===== config.mk =====
export PLATFORM = asap7
export DESIGN_NAME = gelato_ifetch
export DESIGN_NICKNAME = d
export VERILOG_FILES = /design/src/rtl/gelato_ifetch.sv
export SDC_FILE = /design/constraint.sdc
export NUM_CORES = 1
export LEC_CHECK = 0
export ABC_AREA = 1
export BUFFER_PORTS_ARGS = -buffer_cell BUFx2_ASAP7_75t_R
export CAP_MARGIN = 0
export CORE_UTILIZATION = 35
export CORNER = BC
export CTS_BUF_LIST = BUFx8_ASAP7_75t_R
export DETAILED_ROUTE_END_ITERATION = 12
export PLACE_DENSITY = 0.6
export SLEW_MARGIN = 20
export SYNTH_ARGS = -nofsm -noshare
export SYNTH_HDL_FRONTEND = slang
export SYNTH_SLANG_ARGS = --single-unit

===== constraint.sdc =====
# times in ps, capacitances in fF
create_clock -name clk -period 180 [get_ports clk]
set_input_delay 27 -clock clk [delete_from_list [all_inputs] [get_ports clk]]
set_output_delay 27 -clock clk [all_outputs]
set_load 5 [all_outputs]

===== src/rtl/gelato_ifetch.sv =====
// rtl/gelato_ifetch.sv - instruction-fetch unit between the fetch scheduler and decode
// One fetch in flight at a time; a flushed request whose response is still owed is swallowed in DRAIN.
module gelato_ifetch #(
  parameter int ADDR_WIDTH      = 32,
  parameter int INST_WIDTH      = 32,
  parameter int WARP_NUM_WIDTH  = 5,
  parameter int SPLIT_NUM_WIDTH = 5
) (
  input  logic                       clk,
  input  logic                       rst_n,

  output logic                       fs_ready,
  input  logic                       fs_valid,
  input  logic [ADDR_WIDTH-1:0]      fs_pc,
  input  logic [WARP_NUM_WIDTH-1:0]  fs_warp_num,
  input  logic [SPLIT_NUM_WIDTH-1:0] fs_split_num,
  input  logic                       flush,

  output logic                       imem_req_valid,
  output logic [ADDR_WIDTH-1:0]      imem_req_addr,
  input  logic                       imem_req_ready,
  input  logic                       imem_rsp_valid,
  input  logic [INST_WIDTH-1:0]      imem_rsp_data,

  output logic                       dec_valid,
  input  logic                       dec_ready,
  output logic [INST_WIDTH-1:0]      dec_inst,
  output logic [ADDR_WIDTH-1:0]      dec_pc,
  output logic [WARP_NUM_WIDTH-1:0]  dec_warp_num,
  output logic [SPLIT_NUM_WIDTH-1:0] dec_split_num,
  output logic                       dec_fault
);

  typedef enum logic [2:0] {
    S_IDLE  = 3'd0,
    S_REQ   = 3'd1,
    S_WAIT  = 3'd2,
    S_OUT   = 3'd3,
    S_DRAIN = 3'd4
  } state_e;

  state_e                     state_q, state_d;
  logic [ADDR_WIDTH-1:0]      pc_q, pc_d;
  logic [WARP_NUM_WIDTH-1:0]  warp_q, warp_d;
  logic [SPLIT_NUM_WIDTH-1:0] split_q, split_d;
  logic [INST_WIDTH-1:0]      inst_q, inst_d;
  logic                       fault_q, fault_d;

  logic fs_hs;
  logic misaligned;

  // fs_ready is the only output allowed to see an input (flush) combinationally.
  assign fs_ready   = rst_n && (state_q == S_IDLE) && !flush;
  assign fs_hs      = fs_valid && fs_ready;
  assign misaligned = (fs_pc[1:0] != 2'b00);

  always_comb begin
    state_d = state_q;
    pc_d    = pc_q;
    warp_d  = warp_q;
    split_d = split_q;
    inst_d  = inst_q;
    fault_d = fault_q;

    unique case (state_q)
      S_IDLE: begin
        if (fs_hs) begin
          pc_d    = fs_pc;
          warp_d  = fs_warp_num;
          split_d = fs_split_num;
          if (misaligned) begin
            fault_d = 1'b1;
            inst_d  = '0;
            state_d = S_OUT;
          end else begin
            fault_d = 1'b0;
            state_d = S_REQ;
          end
        end
      end

      S_REQ: begin
        // An accepted request still owes a response, so a flush must wait it out.
        if (flush) begin
          state_d = imem_req_ready ? S_DRAIN : S_IDLE;
        end else if (imem_req_ready) begin
          state_d = S_WAIT;
        end
      end

      S_WAIT: begin
        if (flush) begin
          state_d = imem_rsp_valid ? S_IDLE : S_DRAIN;
        end else if (imem_rsp_valid) begin
          inst_d  = imem_rsp_data;
          state_d = S_OUT;
        end
      end

      S_OUT: begin
        if (flush || dec_ready) begin
          state_d = S_IDLE;
        end
      end

      S_DRAIN: begin
        if (!flush && imem_rsp_valid) begin
          state_d = S_IDLE;
        end
      end

      default: begin
        state_d = S_IDLE;
      end
    endcase
  end

  always_ff @(posedge clk or negedge rst_n) begin
    if (!rst_n) begin
      state_q <= S_IDLE;
      pc_q    <= '0;
      warp_q  <= '0;
      split_q <= '0;
      inst_q  <= '0;
      fault_q <= 1'b0;
    end else begin
      state_q <= state_d;
      pc_q    <= pc_d;
      warp_q  <= warp_d;
      split_q <= split_d;
      inst_q  <= inst_d;
      fault_q <= fault_d;
    end
  end

  assign imem_req_valid = (state_q == S_REQ);
  assign imem_req_addr  = imem_req_valid ? pc_q : '0;

  assign dec_valid     = (state_q == S_OUT);
  assign dec_inst      = inst_q;
  assign dec_pc        = pc_q;
  assign dec_warp_num  = warp_q;
  assign dec_split_num = split_q;
  assign dec_fault     = fault_q;

endmodule


==> impl_metrics.csv <==
group,metric,value,unit
run_status,status,"finished with violations",
run_status,violations,"setup timing",
power,p_leak,71.8,nW
synthesis,synth-simple-area-share,0.384,
drt,via_count,5258,
drt,dr.pass1.iters,4,
sta,setup_violations,112,
synthesis,yosysWarnings,1,
final_layout,utilization,0.564,
floorplan,die_y,16.0,µm
clocking,cts_tree,"done",
drt,wl_per_cell,1.72,µm
synthesis,synth-seq-cells,78,
sta,setup_tns,-2335,ps
place,gp_congestion,0.568,
synthesis,synth_comb_area_leader,"simple AND/OR/NAND/NOR gates",
drt,via_per_inst,5.53,
sta,fin_ws,-33.2,ps
grt,grtUsageTotal,0.0800,
synthesis,synth-seq-area-share,0.430,
grt,grt_pass1_vias,5549,
setup_path,cp_common_cell,"BUFx3",
floorplan,die_area,257,µm²
sta,clock.fmax,4690,MHz
clocking,root_buffer,"BUFx8",
sta,period_share,1.18,
final_layout,fin_nets,925,
floorplan,rows,51,
clocking,cts_sinks,78,
setup_path,crit_fanout,14,
setup_path,cp_num_buf_inv,3,
flow_run,maxCapViolations,0,
sta,worst_hold_slack,2.32,ps
setup_path,worstSetupStartpointType,"flip-flop",
power,powerDensity,51900,nW/µm²
hold_path,worstHoldPathType,"input port to flip-flop",
drt,drt_iter0_markers,81,
final_layout,final_layout_size_suffix_gt1_frac,0.607,
sta,slew_headroom,0.683,
clocking,cts_buffers,9,
place,dp_hpwl,1220,µm
sta,min_period,213,ps
final_layout,final_cells,951,
synthesis,synth_fa_ha_area_frac,0,
sta,skew,1.77,ps
setup_path,path_cells,"NAND2x2 -> BUFx3 -> NOR2x2 -> BUFx6f -> AND2x2 -> BUFx3",
setup_path,crit_slowest_cell,"DFFASRHQNx1",
place,dp_slack,-14.9,ps
setup_path,arrival,186,ps
setup_path,cp-end-kind,"output port",
drt,drc,0,
sta,rsz0062_at_grt,"true",
floorplan,die_w,16.0,µm
clocking,htreeDepth,3,
synthesis,synth_area,68.8,µm²
drt,wl_m3,837,µm
setup_path,cp_slowest_stage_delay,49,ps
drt,antenna_left,0,
drt,wl_m2,568,µm
drt,wl,1630,µm
power,ir_drop,0.0133,V
place,portBuffers,190,
floorplan,initial_core_util,0.357,
grt,grt_max_degree,39,
power,p_total,5.64,mW
setup_path,required,153,ps
clocking,clk_latency,40,ps
sta,finalHoldViolCount,0,
place,placed_cell_area,92.4,µm²
grt,overflow,0,
synthesis,synth_flop_cell,"DFFASRHQNx1",
final_layout,area_delta_synth_final,57.9,%
setup_path,crit_family,"buffers and inverters",
drt,wl_m4,118,µm
floorplan,core_area,193,µm²
synthesis,synth_compound_area_frac,0.0898,
floorplan,io_pins,191,
clocking,path_clk_slew,12,ps
synthesis,synthArstFlopShare,1.00,
final_layout,diodes,0,
synthesis,ys_types,27,
synthesis,synthCells,469,
synthesis,synth_xor_area_frac,0,
sta,drv_slew,0,
final_layout,fin_area,109,µm²
synthesis,avgSynthCellArea,0.147,µm²
place,dp_cells,855,
setup_path,crit_type,"flip-flop to output port",
grt,grt_first_pass_wirelength,2650,µm
clocking,clockBufferDepth,2,
sta,worstMarginPinSlew,101,ps
-- cells by family (layout without fill, tap and decap cells) --
group / Yosys count / count (layout)
AOI/OAI and AO/OA: 53 / 53
buffers and inverters: 108 / 410
DFF: 78 / 78
other: 1 / 78
and+or+nand+nor: 229 / 230
-- layer usage --
| metal | GRT usage | part of all wire |
|---|---|---|
| M7 | 0 | 0 |
| M6 | 0 | 0 |
| M5 | 0.0380 | 0.067 |
| M4 | 0.0280 | 0.072 |
| M3 | 0.170 | 0.51 |
| M2 | 0.153 | 0.35 |
-- final cells by class --
cell class | count | area, µm²
Sequential cell | 78 | 29.6
Multi-Input combinational cell | 283 | 36.3
Tap cell | 102 | 2.97
Clock buffer | 10 | 1.75
Tie cell | 78 | 3.41
Clock inverter | 6 | 0.437
Inverter | 83 | 3.91
Fill cell | 920 | 83.9
Timing Repair Buffer | 311 | 30.4
-- placed cells by master, fill, tap and decap left out, drive strengths merged --
cell type / netlist / layout
TIEHI: 1 / 78
NOR2: 50 / 50
NAND3: 33 / 33
AOI211: 1 / 1
OAI21: 5 / 5
NAND2: 79 / 80
AO21: 2 / 2
OA21: 1 / 1
AND3: 2 / 2
INV: 83 / 89
AOI21: 43 / 43
BUF: 25 / 321
AND2: 65 / 65
AO22: 1 / 1
DFFASRHQN: 78 / 78
-- final timing paths --
kind                                                   from                            to  slack, ps  cells past startpoint
min in group asynchronous                             rst_n        state_q[2]$_DFFE_PN0P_          8                      3
worst min register to register  dec_warp_num[1]$_DFFE_PN0P_   dec_warp_num[1]$_DFFE_PN0P_         39                      1
worst max-delay path                 state_q[1]$_DFFE_PN0P_             imem_req_addr[11]        -33                      6
worst max register to register       state_q[2]$_DFFE_PN0P_  dec_split_num[4]$_DFFE_PN0P_        -25                      9
max in group asynchronous                             rst_n  dec_split_num[0]$_DFFE_PN0P_         76                      4
worst min-delay path                               fs_pc[0]         dec_pc[0]$_DFFE_PN0P_          2                      3
-- sequential cells by signal (all words and copies together), names as in the netlist --
signal / cells
dec_inst: 32
dec_pc: 32
dec_split_num: 5
dec_warp_num: 5
state_q: 3
dec_fault: 1
-- synthesized netlist by cell type, types with 2 or more instances --
master	instances	share of area
NOR2x1	48	0.061
NAND3x1	33	0.077
BUFx3	5	0.0064
DFFASRHQNx1	78	0.43
BUFx2	10	0.011
BUFx4	5	0.0074
NOR2x2	2	0.0042
BUFx12f	3	0.011
NAND2x2	64	0.14
AND2x2	65	0.083
INVx1	79	0.050
NAND2x1	15	0.019
AOI21x1	43	0.073
OAI21x1	5	0.0085
AO21x1	2	0.0025
-- where the power goes --
group          leakage [nW]  internal, mW  switching (mW)  total (mW)
logic                  61.0          1.59            2.25        3.84
clock network          1.82         0.267           0.248       0.515
registers              8.93          1.10           0.188        1.29
-- worst register-to-register path, stage delays in order, from the launching register on --
cell and delay, ps:
DFFASRHQNx1 49, NAND2x2 9, BUFx3 15, NOR2x2 11, AND3x4 26, NAND2x2 19, BUFx6f 22, BUFx16f 18
BUFx12f 14, AOI21x1 8
-- what timing repair did --
item	CTS	global route
pin swaps	25	13
endpoints found under the setup margin	108	112
endpoints found under the hold margin	43	1
cloned	12	0
setup buffers	25	7
resized for setup	147	35
hold buffers	42	1
(Power assumes the default switching activity.)
